--- config.mk ---
export PLATFORM = ihp-sg13g2
export DESIGN_NAME = ex_mem_latch
export DESIGN_NICKNAME = d
export VERILOG_FILES = /design/src/rtl/ex_mem_latch_pkg.sv /design/src/rtl/ex_mem_latch_set_checker.sv /design/src/rtl/ex_mem_latch.sv
export SDC_FILE = /design/constraint.sdc
export NUM_CORES = 1
export LEC_CHECK = 0
export BUFFER_PORTS_ARGS = -buffer_cell sg13g2_buf_1
export CORE_MARGIN = 35
export CORE_UTILIZATION = 50
export DETAILED_ROUTE_END_ITERATION = 7
export PLACE_DENSITY = 0.83
export SLEW_MARGIN = 30
export SYNTH_ARGS = -nofsm -noshare
export SYNTH_HDL_FRONTEND = slang
export SYNTH_HIERARCHICAL = 1
export SYNTH_SLANG_ARGS = --single-unit
--- constraint.sdc ---
create_clock -name clk -period 1.7 [get_ports clk]
set_input_delay 0.085 -clock clk [delete_from_list [all_inputs] [get_ports clk]]
set_output_delay 0.085 -clock clk [all_outputs]
set_load 0.005 [all_outputs]
--- src/rtl/ex_mem_latch_pkg.sv ---
// Shared definitions for the EX/MEM pipeline register: set-condition encodings
// and default datapath widths.
package ex_mem_latch_pkg;

   localparam int DEF_WIDTH    = 16;
   localparam int DEF_REG_BITS = 3;
   localparam int DEF_CNT_W    = 16;

   typedef enum logic [1:0] {
      SET_SEQ = 2'd0,
      SET_SLT = 2'd1,
      SET_SLE = 2'd2,
      SET_SCO = 2'd3
   } set_typ_t;

endpackage

--- src/rtl/ex_mem_latch_set_checker.sv ---
// Set-condition evaluator: picks one ALU flag by set type and widens it into
// a WIDTH-bit 0/1 result.
module set_checker
   import ex_mem_latch_pkg::*;
#(
   parameter int WIDTH = DEF_WIDTH
) (
   input  logic [1:0]       set_typ,
   input  logic             zero,
   input  logic             neg,
   input  logic             ofl,
   output logic [WIDTH-1:0] set_val
);

   logic flag;

   always_comb begin
      flag = 1'b0;
      case (set_typ_t'(set_typ))
         SET_SEQ: flag = zero;
         SET_SLT: flag = neg;
         SET_SLE: flag = neg | zero;
         SET_SCO: flag = ofl;
         default: flag = 1'b0;
      endcase
   end

   assign set_val = {{(WIDTH-1){1'b0}}, flag};

endmodule

--- src/rtl/ex_mem_latch.sv ---
// EX/MEM pipeline register: merges set results with the ALU result, registers
// result/control/store data, and exposes forwarding, load-use and stall status.
module ex_mem_latch
   import ex_mem_latch_pkg::*;
#(
   parameter int WIDTH    = DEF_WIDTH,
   parameter int REG_BITS = DEF_REG_BITS,
   parameter int CNT_W    = DEF_CNT_W
) (
   input  logic                clk,
   input  logic                rst,
   input  logic                stall,
   input  logic                flush,
   input  logic                ex_valid,
   input  logic [WIDTH-1:0]    ex_alu_out,
   input  logic                ex_zero,
   input  logic                ex_neg,
   input  logic                ex_ofl,
   input  logic [1:0]          ex_set_typ,
   input  logic                ex_is_set,
   input  logic                ex_wr_en,
   input  logic [REG_BITS-1:0] ex_wr_reg,
   input  logic                ex_mem_rd,
   input  logic                ex_mem_wr,
   input  logic [WIDTH-1:0]    ex_mem_wdata,
   input  logic                ex_halt,
   input  logic                ex_err,
   output logic                mem_valid,
   output logic [WIDTH-1:0]    mem_result,
   output logic                mem_wr_en,
   output logic                mem_rd,
   output logic                mem_wr,
   output logic                mem_halt,
   output logic                mem_err,
   output logic [REG_BITS-1:0] mem_wr_reg,
   output logic [WIDTH-1:0]    mem_wdata,
   output logic                fwd_valid,
   output logic [REG_BITS-1:0] fwd_reg,
   output logic [WIDTH-1:0]    fwd_data,
   output logic                load_use,
   output logic                halt_seen,
   output logic [CNT_W-1:0]    stall_cnt
);

   logic [WIDTH-1:0] set_val;
   logic [WIDTH-1:0] next_result;
   logic             load_v;

   set_checker #(.WIDTH(WIDTH)) u_set_checker (
      .set_typ (ex_set_typ),
      .zero    (ex_zero),
      .neg     (ex_neg),
      .ofl     (ex_ofl),
      .set_val (set_val)
   );

   assign next_result = ex_is_set ? set_val : ex_alu_out;
   assign load_v      = ex_valid & ~halt_seen;

   // Flush only bubbles the control bits; data fields keep their last values.
   always_ff @(posedge clk or negedge rst) begin
      if (!rst) begin
         mem_valid  <= 1'b0;
         mem_wr_en  <= 1'b0;
         mem_rd     <= 1'b0;
         mem_wr     <= 1'b0;
         mem_halt   <= 1'b0;
         mem_err    <= 1'b0;
         mem_result <= '0;
         mem_wr_reg <= '0;
         mem_wdata  <= '0;
      end else if (flush) begin
         mem_valid  <= 1'b0;
         mem_wr_en  <= 1'b0;
         mem_rd     <= 1'b0;
         mem_wr     <= 1'b0;
         mem_halt   <= 1'b0;
         mem_err    <= 1'b0;
      end else if (!stall) begin
         mem_valid  <= load_v;
         mem_wr_en  <= ex_wr_en  & load_v;
         mem_rd     <= ex_mem_rd & load_v;
         mem_wr     <= ex_mem_wr & load_v;
         mem_halt   <= ex_halt   & load_v;
         mem_err    <= ex_err    & load_v;
         mem_result <= next_result;
         mem_wr_reg <= ex_wr_reg;
         mem_wdata  <= ex_mem_wdata;
      end
   end

   // A halt counts as seen once it leaves this stage; flush only kills the incoming slot.
   always_ff @(posedge clk or negedge rst) begin
      if (!rst) begin
         halt_seen <= 1'b0;
      end else if (mem_valid && mem_halt && !stall) begin
         halt_seen <= 1'b1;
      end
   end

   always_ff @(posedge clk or negedge rst) begin
      if (!rst) begin
         stall_cnt <= '0;
      end else if (stall && !flush && mem_valid && (stall_cnt != {CNT_W{1'b1}})) begin
         stall_cnt <= stall_cnt + 1'b1;
      end
   end

   assign fwd_valid = mem_valid & mem_wr_en & ~mem_rd;
   assign fwd_reg   = mem_wr_reg;
   assign fwd_data  = mem_result;
   assign load_use  = mem_valid & mem_wr_en & mem_rd;

endmodule

==> results.md, run 1 <==
* Layout fillers at 453
* Leakage at 209 nW
* Synth Area per Inst at 17.8 um^2
* Worst-Skew Late Latency at 320 ps
* Initial Util at 0.528
* IO Count at 130
* CTS Buf Count at 17
* Setup bufs post-CTS at 0
* Hold_sp: ex_alu_out[7]
* Slew headroom at 0.849
* Crit path max fanout at 7
* Antenna cells at 0
* Setup CP Type: in2reg
* RSZ-0062 raised after global routing: no
* Commonest register cell after synthesis: dfrbpq_1
* Total chip power at 3.64 mW
* WP data arrival at 1490 ps
* Synthesized flop and latch total at 58
* Drt first pass iters at 4
* Worst Hold End: fwd_data[7]
* Htree depth at 4
* First-pass GRT wire length at 19900 um
* Final TNS setup at 0 ps
* Mapped Area at 4960 um^2
* CP Launch Type: input pin
* Row count at 25
* R2r worst-path depth at 4
* CP required at 1890 ps
* Nets at 497
* Seq pwr share at 0.578
* Sinks on Clock Net at 58
* Largest net degree at the start of global routing at 17
* Die Ht at 170 um
* Synth cell count leaders: 58 x dfrbpq_1, 47 x buf_1, 38 x a21oi_1
* Metal3 WL at 5440 um
* Share of the synthesized area in the top cell type at 0.573
* Clock power frac at 0.305
* Int Pwr at 2.95 mW
* Routed vias/inst at 5.30
* Setup violators final at 0
* Failing checks: fanout limit
* Sw Ratio at 0.188
* Clk root buf: buf_4
* Max Fclk at 772 MHz
* Max-fanout violation count at 1
* Max cap viols at 0
* DP HPWL at 10900 um
* Post-synth top area cell: dfrbpq_1
* Worst hold path depth at 4
* Antenna viol nets, final at 0
* CTS tree: done
* Minimum clock period at 1300 ps
* Path type of the worst min-delay path: in2reg
* Routed wl Metal4 at 102 um
* Status: complete, but fails checks
* DRT Metal2 WL at 8310 um
* Worst r2r src: stall_cnt[8]
* Detailed-route via count at 2385
* Sequential share of the synthesized area at 0.573
* Vias in the first global route at 2503
* Core box area at 9390 um^2
* Peak supply drop at 7110 uV
* Placer congestion estimate at 0.549
* Top-count cell post-synth: dfrbpq_1
* Slew Viols, Final at 0
* Final Hold Fails at 0
* Tap cells at 0
* Switching power total at 0.684 mW
* Port bufs at 129
* Worst Setup End Kind: flip-flop
* Slew @ Worst Pin at 380 ps
* R2R Setup Slk at 410 ps
* Yosys warns at 4
* Die width at 170 um
* Worst clock skew at 3.33 ps
* CTS clk-pin slew, worst paths at 30 ps
* Combinational Power Share at 0.117
* Library cells used by synthesis at 25
* Area delta synth->final at 35.1%
* GRT Overall Usage at 0.0650
* Grt ovf at 0
* Worst reg2reg path endpoint: stall_cnt[14]
* DRC viols at 0
* Drt total wl at 13800 um
* Initial DRC count at 112
* Wire length per cell at 30.8 um
* Worst hold slack at 12.7 ps
* Fin crit share at 0.762
* Placed Cells at 401
* Synthesized instance count at 279
* Initial antenna violation count at 0
* Top area cells in the synthesized netlist: dfrbpq_1 57%, mux2_1 8.8%, a21oi_1 6.9%
* Power Density at 542 nW/um^2
* Die area at 28800 um^2
* Final Non-Filler Cells at 450
* Share of layout cells above drive strength 1 at 0.0511
* Clock Tree Buf Depth at 2
## layout by cell type (no fill, tap or decap), types with 4 or more instances in the layout
cell and instances:
nor2b_1 23, buf_2 4, tielo 15, buf_1 151
nand3_1 5, nand2_1 12, buf_8 16, inv_1 12
nor2_1 32, dlygate4sd3_1 26, a22oi_1 5, dfrbpq_1 58
a21oi_1 38, nand2b_1 4, mux2_1 24, nor3_1 4
## worst max-delay path by stage
stage,startpoint,endpoint,cells after the start
floorplan,stall_cnt[1],stall_cnt[14],4
global placement,stall_cnt[8],stall_cnt[14],4
detailed placement,stall_cnt[8],stall_cnt[14],4
CTS,flush,stall_cnt[8],7
global route,stall_cnt[8],stall_cnt[1],4
finish,flush,stall_cnt[8],7
## power groups by stage
stage                     Clock [mW]  Sequential (mW)  Combinational, mW
after CTS                       1.13             2.10              0.434
final                           1.11             2.10              0.425
after global placement             0             2.10              0.387
after detailed placement           0             2.12              0.397
after global routing            1.19             2.12              0.479
after floorplan                    0             2.10              0.180
## logic make-up (layout without fill, tap and decap cells)
| family | count (synthesis) | after routing | synth area share |
|---|---|---|---|
| xor+xnor | 5 | 5 | 0.0146 |
| other cells | 1 | 15 | 0.00146 |
| compound gates | 45 | 45 | 0.0848 |
| simple gates | 93 | 93 | 0.163 |
| flops | 58 | 58 | 0.573 |
| buf+inv | 53 | 210 | 0.0754 |
| mux | 24 | 24 | 0.0878 |
## worst max-delay path, stage by stage
cell	delay, ps
dlygate4sd3_1	360
buf_1	130
nand3b_1	180
buf_1	150
or3_2	200
nor4_1	210
xor2_1	170
## final cells by class
| class | count | area [um^2] | share of cell area |
|---|---|---|---|
| multi-input cells | 167 | 1740 | 0.259 |
| flip-flops and latches | 58 | 2840 | 0.424 |
| repair buffers | 181 | 1560 | 0.232 |
| clock buffers | 17 | 392 | 0.0585 |
| tie cells | 15 | 109 | 0.0162 |
| clock inverters | 6 | 32.7 | 0.00487 |
| inverters | 6 | 32.7 | 0.00487 |
## routing by layer
layer / global-route usage / part of all wire
Metal5: 0 / 0
Metal4: 0 / 0.0074
Metal3: 0.0886 / 0.39
Metal2: 0.181 / 0.60
## through the flow
stage	setup slack, ps	area [um^2]	util
4_1_cts	424	6670	0.710
3_5_place_dp	441	5850	0.623
5_1_grt	338	6700	0.714
3_3_place_gp	510	5850	0.623
2_1_floorplan	583	5060	-
6_report	404	6700	0.714
## repair_timing
action | CTS | global route
gates resized for setup | 0 | 0
hold endpoints to repair | 25 | 2
hold buffers | 24 | 2
No activity file was read; power rests on OpenSTA's default activity.
==> run 2, diff against run 1 <==
--- a/config.mk
+++ b/config.mk
@@ -7,9 +7,9 @@
 export LEC_CHECK = 0
 export BUFFER_PORTS_ARGS = -buffer_cell sg13g2_buf_1
 export CORE_MARGIN = 35
-export CORE_UTILIZATION = 50
+export CORE_UTILIZATION = 49
 export DETAILED_ROUTE_END_ITERATION = 7
-export PLACE_DENSITY = 0.83
+export PLACE_DENSITY = 0.82
 export SLEW_MARGIN = 30
 export SYNTH_ARGS = -nofsm -noshare
 export SYNTH_HDL_FRONTEND = slang
==> constraint.sdc (replaced) <==
create_clock -name clk -period 1.31 [get_ports clk]
set_input_delay 0.0655 -clock clk [delete_from_list [all_inputs] [get_ports clk]]
set_output_delay 0.0655 -clock clk [all_outputs]
set_load 0.005 [all_outputs]
==> results.md, run 2 (same netlist as run 1, synthesis figures left out) <==
* CTS tree: done (unchanged)
* Slew headroom at 0.891 (was 0.849)
* Setup bufs post-CTS at 0 (unchanged)
* Largest net degree at the start of global routing at 17 (unchanged)
* First-pass GRT wire length at 20300 um (was 19900 um)
* Drt total wl at 14200 um (was 13800 um)
* CP delay by family, top: simple AND/OR/NAND/NOR gates (was buffers and inverters)
* R2r worst-path depth at 5 (was 4)
* DP Worst Slack at 179 ps (was 441 ps)
* Slew Viols, Final at 0 (unchanged)
* Layout fillers at 409 (was 453)
* # resized after CTS at 0 (unchanged)
* Worst path max stage delay at 220 ps (was 360 ps)
* Detailed-route via count at 2484 (was 2385)
* Max Fclk at 874 MHz
* DP HPWL at 10800 um (was 10900 um)
* Worst clock skew at 3.94 ps (was 3.33 ps)
* Die area at 29100 um^2 (was 28800 um^2)
* Port bufs at 129 (unchanged)
* Final Hold Fails at 0 (unchanged)
* Worst r2r src: stall_cnt[1] (was stall_cnt[8])
* RSZ-0062 raised after global routing: no (unchanged)
* Most common cell after layout, fill and taps aside: buf_1 (unchanged)
* Footprint of the multi-input gates at 1740 um^2 (unchanged)
* Worst-Skew Late Latency at 330 ps (was 320 ps)
* GRT Overall Usage at 0.0664 (was 0.0650)
* Nets at 513 (was 497)
* CTS clk-pin slew, worst paths at 30 ps (about the same)
* Setup violators final at 0 (unchanged)
* Tap cells at 0 (unchanged)
* Minimum clock period at 1140 ps
* Initial antenna violation count at 0 (unchanged)
* Routed vias/inst at 5.33 (was 5.30)
* Leakage at 213 nW (was 209 nW)
* Share of layout cells above drive strength 1 at 0.0536 (was 0.0511)
* Grt ovf at 0 (unchanged)
* Antenna cells at 0 (unchanged)
* IO Count at 130 (unchanged)
* Row count at 25 (unchanged)
* Final TNS setup at 0 ps (unchanged)
* Area delta synth->final at 40.2% (was 35.1%)
* Htree depth at 4 (unchanged)
* Peak supply drop at 4740 uV (was 7110 uV)
* Crit path max fanout at 6 (was 7)
* CP Buf/Inv Count at 1 (was 3)
* Cells along the critical path: nand4_1, nor4_2, buf_1, nand3_1, mux2_1 (was dlygate4sd3_1, buf_1, nand3b_1, buf_1, or3_2, nor4_1, xor2_1)
* Die Ht at 171 um (was 170 um)
* Initial DRC count at 130 (was 112)
* CP required at 1520 ps (was 1890 ps)
* Worst Hold End: fwd_data[12] (was fwd_data[7])
* Max-fanout violation count at 1 (unchanged)
* R2R Setup Slk at 170 ps (was 410 ps)
* Worst hold path depth at 4 (unchanged)
* Fin crit share at 0.873
* Slew @ Worst Pin at 273 ps (was 380 ps)
* Worst reg2reg path endpoint: stall_cnt[11] (was stall_cnt[14])
* Worst Setup End Kind: flip-flop (unchanged)
* Vias in the first global route at 2553 (was 2503)
* Placer congestion estimate at 0.560 (was 0.549)
* CP max-delay cell: nand4_1 (was dlygate4sd3_1)
* Register area at 2840 um^2 (unchanged)
* CP Launch Type: flip-flop (was input pin)
* WP data arrival at 1360 ps (was 1490 ps)
* Core box area at 9480 um^2 (was 9390 um^2)
* Clock Tree Buf Depth at 2 (unchanged)
* Drt first pass iters at 4 (unchanged)
* Total chip power at 4.76 mW (was 3.64 mW)
* Antenna viol nets, final at 0 (unchanged)
* CTS Buf Count at 17 (unchanged)
* Clk root buf: buf_4 (unchanged)
* Initial Util at 0.523 (was 0.528)
* Sinks on Clock Net at 58 (unchanged)
* Die width at 171 um (was 170 um)
* Hold_sp: ex_alu_out[12] (was ex_alu_out[7])
* Power Density at 684 nW/um^2 (was 542 nW/um^2)
* Status: complete, but fails checks (unchanged)
* Path type of the worst min-delay path: in2reg (unchanged)
* Most frequent cells in the layout: 152 x buf_1, 58 x dfrbpq_1, 39 x dlygate4sd3_1 (was 151 x buf_1, 58 x dfrbpq_1, 38 x a21oi_1)
* Setup CP Type: reg2reg (was in2reg)
* Max cap viols at 0 (unchanged)
* Final worst setup slack at 166 ps (was 404 ps)
* DRC viols at 0 (unchanged)
* Wire length per cell at 30.4 um (was 30.8 um)
* Failing checks: fanout limit (unchanged)
run 2: cell types whose count changed in the layout (fill, tap and decap cells not counted), sizes merged:
cell and change:
buf +3, dlygate4sd3 +13
run 2: worst max-delay path by stage:
stage / start / endpoint / slack (ps) / cells after the start
after global placement: stall_cnt[1] / stall_cnt[11] / 210 / 5
after floorplan: stall_cnt[1] / stall_cnt[14] / 190 / 4
final: stall_cnt[1] / stall_cnt[11] / 170 / 5
after CTS: stall_cnt[1] / stall_cnt[11] / 170 / 5
after global routing: stall_cnt[1] / stall_cnt[11] / 60 / 5
after detailed placement: stall_cnt[1] / stall_cnt[11] / 180 / 5
run 2: routing by layer:
layer,global-route usage,wire [um],vias to the layer above
Metal1,-,-,1316
Metal2,0.187,8560,1128
Metal3,0.0890,5370,40
Metal4,0,235,0
Metal5,0,0,-
run 2: final cells by class:
type	count	area share
Timing Repair Buffer	197	0.260
Clock buffer	17	0.0564
Multi-Input combinational cell	167	0.250
Clock inverter	6	0.00470
Inverter	6	0.00470
Tie cell	15	0.0157
Sequential cell	58	0.409
run 2: worst reg2reg max path: stages, from the launching register on:
cell and delay, ps:
dfrbpq_1 200, nand4_1 220, nor4_2 180, buf_1 160, nand3_1 110, mux2_1 150
run 2: per-stage QoR:
stage          hold WS (ps)  utilization  instance area (um^2)  std cells
2_1_floorplan           121            -                  5060        293
3_3_place_gp            254        0.622                  5890        404
3_5_place_dp            257        0.622                  5890        404
4_1_cts                1.56        0.734                  6950        466
5_1_grt                6.50        0.734                  6950        466
6_report               8.04        0.734                  6950        466
run 2: repair_timing:
item	in CTS	in global routing
hold endpoints to repair	37	0
endpoints found under the setup margin	0	0
hold buffers	39	0
run 2: report_power, final:
part           switching, mW  internal [mW]
registers             0.0962           2.63
logic                  0.288          0.296
clock network          0.517          0.931
==> run 3, diff against run 2 <==
--- a/config.mk
+++ b/config.mk
@@ -5,6 +5,7 @@
 export SDC_FILE = /design/constraint.sdc
 export NUM_CORES = 1
 export LEC_CHECK = 0
+export ABC_AREA = 1
 export BUFFER_PORTS_ARGS = -buffer_cell sg13g2_buf_1
 export CORE_MARGIN = 35
 export CORE_UTILIZATION = 49
==> results.md, run 3 <==
* RSZ-0062 raised after global routing: yes (was no)
* Path type of the worst min-delay path: in2reg (unchanged)
* Minimum clock period at 1310 ps (was 1140 ps)
* Initial antenna violation count at 0 (unchanged)
* Final Hold Fails at 0 (unchanged)
* Failing checks: fanout limit (unchanged)
* Metal3 WL at 6260 um (was 5370 um)
* Synth cell count leaders: 58 x dfrbpq_1, 43 x buf_1, 43 x nand2_1 (was 58 x dfrbpq_1, 47 x buf_1, 38 x a21oi_1)
* CTS tree: done (unchanged)
* Htree depth at 4 (unchanged)
* Antenna viol nets, final at 0 (unchanged)
* Placer congestion estimate at 0.611 (was 0.560)
* Initial DRC count at 185 (was 130)
* Final TNS setup at 0 ps (unchanged)
* WP data arrival at 1510 ps (was 1360 ps)
* Synth Area per Inst at 16.9 um^2 (was 17.8 um^2)
* Clk root buf: buf_4 (unchanged)
* Synthesized instance count at 296 (was 279)
* Max Fclk at 765 MHz (was 874 MHz)
* Setup CP Type: reg2reg (unchanged)
* Wire length per cell at 30.7 um (was 30.4 um)
* Yosys warns at 4 (unchanged)
* Largest net degree at the start of global routing at 17 (unchanged)
* CTS Buf Count at 17 (unchanged)
* Fin crit share at 0.997 (was 0.873)
* Initial Util at 0.524 (was 0.523)
* Sinks on Clock Net at 58 (unchanged)
* Cells along the critical path: nand3_1, nor3_2, nand3_1, nor3_2, nand3_1, buf_1, nand2_1, nor2b_1 (was nand4_1, nor4_2, buf_1, nand3_1, mux2_1)
* Worst clock skew at 3.92 ps (was 3.94 ps)
* Most frequent cells in the layout: 161 x buf_1, 56 x dfrbpq_1, 42 x dlygate4sd3_1 (was 152 x buf_1, 58 x dfrbpq_1, 39 x dlygate4sd3_1)
* Worst hold slack at 12.0 ps (was 8.04 ps)
* Top-count cell post-synth: dfrbpq_1 (unchanged)
* Clock Tree Buf Depth at 2 (unchanged)
* Worst-Skew Late Latency at 320 ps (was 330 ps)
* GRT Overall Usage at 0.0693 (was 0.0664)
* CP delay by family, top: simple AND/OR/NAND/NOR gates (unchanged)
* Max cap viols at 0 (unchanged)
* Top area cells in the synthesized netlist: dfrbpq_1 57%, mux2_1 6.9%, buf_1 6.3% (was dfrbpq_1 57%, mux2_1 8.8%, a21oi_1 6.9%)
* Drt first pass iters at 4 (unchanged)
* Die area at 29200 um^2 (was 29100 um^2)
* Routed vias/inst at 5.31 (was 5.33)
* CP Buf/Inv Count at 1 (unchanged)
* Placed Cells at 423 (was 404)
* Slew @ Worst Pin at 269 ps (was 273 ps)
* Row count at 25 (unchanged)
* Routed wl Metal4 at 299 um (was 235 um)
* Slew Viols, Final at 0 (unchanged)
* Slew headroom at 0.893 (was 0.891)
* IO Count at 130 (unchanged)
* Worst path max stage delay at 180 ps (was 220 ps)
* DRC viols at 0 (unchanged)
* DP HPWL at 11000 um (was 10800 um)
* Final Non-Filler Cells at 495 (was 466)
* Vias in the first global route at 2685 (was 2553)
* CP Launch Type: flip-flop (unchanged)
* First-pass GRT wire length at 21500 um (was 20300 um)
* Core box area at 9530 um^2 (was 9480 um^2)
* Post-synth top area cell: dfrbpq_1 (unchanged)
* Power Density at 633 nW/um^2 (was 684 nW/um^2)
* Mapped Area at 4990 um^2 (was 4960 um^2)
* Status: complete, but fails checks (unchanged)
* Nets at 542 (was 513)
* Total chip power at 4.51 mW (was 4.76 mW)
* Detailed-route via count at 2626 (was 2484)
* CP required at 1520 ps (about the same)
* Die width at 171 um (about the same)
* Setup violators final at 0 (unchanged)
* Area delta synth->final at 42.9% (was 40.2%)
* CP most frequent cell: nand3_1
* CP max-delay cell: dfrbpq_1 (was nand4_1)
* Share of the synthesized area in the top cell type at 0.569 (was 0.573)
* Port bufs at 129 (unchanged)
* Tap cells at 0 (unchanged)
* Die Ht at 171 um (about the same)
* Grt ovf at 0 (unchanged)
* Max-fanout violation count at 1 (unchanged)
* Synthesized flop and latch total at 58 (unchanged)
* Crit path max fanout at 4 (was 6)
* Most common cell after layout, fill and taps aside: buf_1 (unchanged)
* Library cells used by synthesis at 23 (was 25)
* Share of layout cells above drive strength 1 at 0.0788 (was 0.0536)
* Worst Setup End Kind: flip-flop (unchanged)
* Commonest register cell after synthesis: dfrbpq_1 (unchanged)
* Antenna cells at 0 (unchanged)
* CTS clk-pin slew, worst paths at 30 ps (about the same)
* Leakage at 206 nW (was 213 nW)
* Sequential share of the synthesized area at 0.569 (was 0.573)
* DRT Metal2 WL at 8620 um (was 8560 um)
* Drt total wl at 15200 um (was 14200 um)
* Peak supply drop at 13200 uV (was 4740 uV)
## run 3: metal layers
metal / share of wire / track usage / vias up
Metal2: 0.57 / 0.185 / 1216
Metal3: 0.41 / 0.101 / 59
Metal5: 0 / 0 / -
Metal4: 0.020 / 0 / 2
Metal1: - / - / 1349
## run 3: power breakdown
group	internal (mW)	switching, mW
clock	0.931	0.522
combinational	0.243	0.224
sequential	2.53	0.0606
## run 3: worst paths after layout
check,from,end,slack (ps),depth (start not counted)
max,stall_cnt[0],stall_cnt[14],3,8
min reg2reg,mem_wr,mem_wr,300,2
max in group asynchronous,rst,fwd_data[13],820,3
min,ex_valid,mem_valid,10,3
min in group asynchronous,rst,fwd_reg[2],80,1
max reg2reg,stall_cnt[0],stall_cnt[14],3,8
## run 3: per-stage QoR
step	cell area [um^2]	setup slack [ps]	util
global route	7130	-106	0.749
finish	7130	3.37	0.749
global placement	5920	112	0.621
detailed placement	5920	22.0	0.621
floorplan	5090	27.7	-
CTS	7030	5.37	0.738
## run 3: timing repair
| action | in CTS | in global routing |
|---|---|---|
| endpoints found under the setup margin | 0 | 16 |
| hold endpoints to repair | 41 | 0 |
| hold buffers | 42 | 0 |
| resized for setup | 0 | 13 |
| setup buffers | 0 | 7 |
## run 3: cell families (layout without fill, tap and decap cells)
logic type / count (synthesis) / count (layout) / share of synthesized area
other cells: 1 / 15 / 0.00145
xor+xnor: 7 / 7 / 0.0204
flops: 58 / 58 / 0.569
simple gates: 79 / 79 / 0.133
compound gates: 52 / 52 / 0.100
mux: 19 / 19 / 0.0691
buf+inv: 80 / 265 / 0.107
## run 3: layout make-up
class / instances / area (um^2)
flip-flops and latches: 58 / 2840
fillers: 412 / 2390
repair buffers: 206 / 1910
multi-input cells: 157 / 1650
clock buffers: 17 / 392
inverters: 36 / 198
tie cells: 15 / 109
clock inverters: 6 / 32.7
## run 3: worst reg2reg max path, stage delays in order (launching register included)
cell and delay, ps:
dfrbpq_1 180, nand3_1 150, nor3_2 130, nand3_1 130, nor3_2 180, nand3_1 180
buf_1 120, nand2_1 30, nor2b_1 80
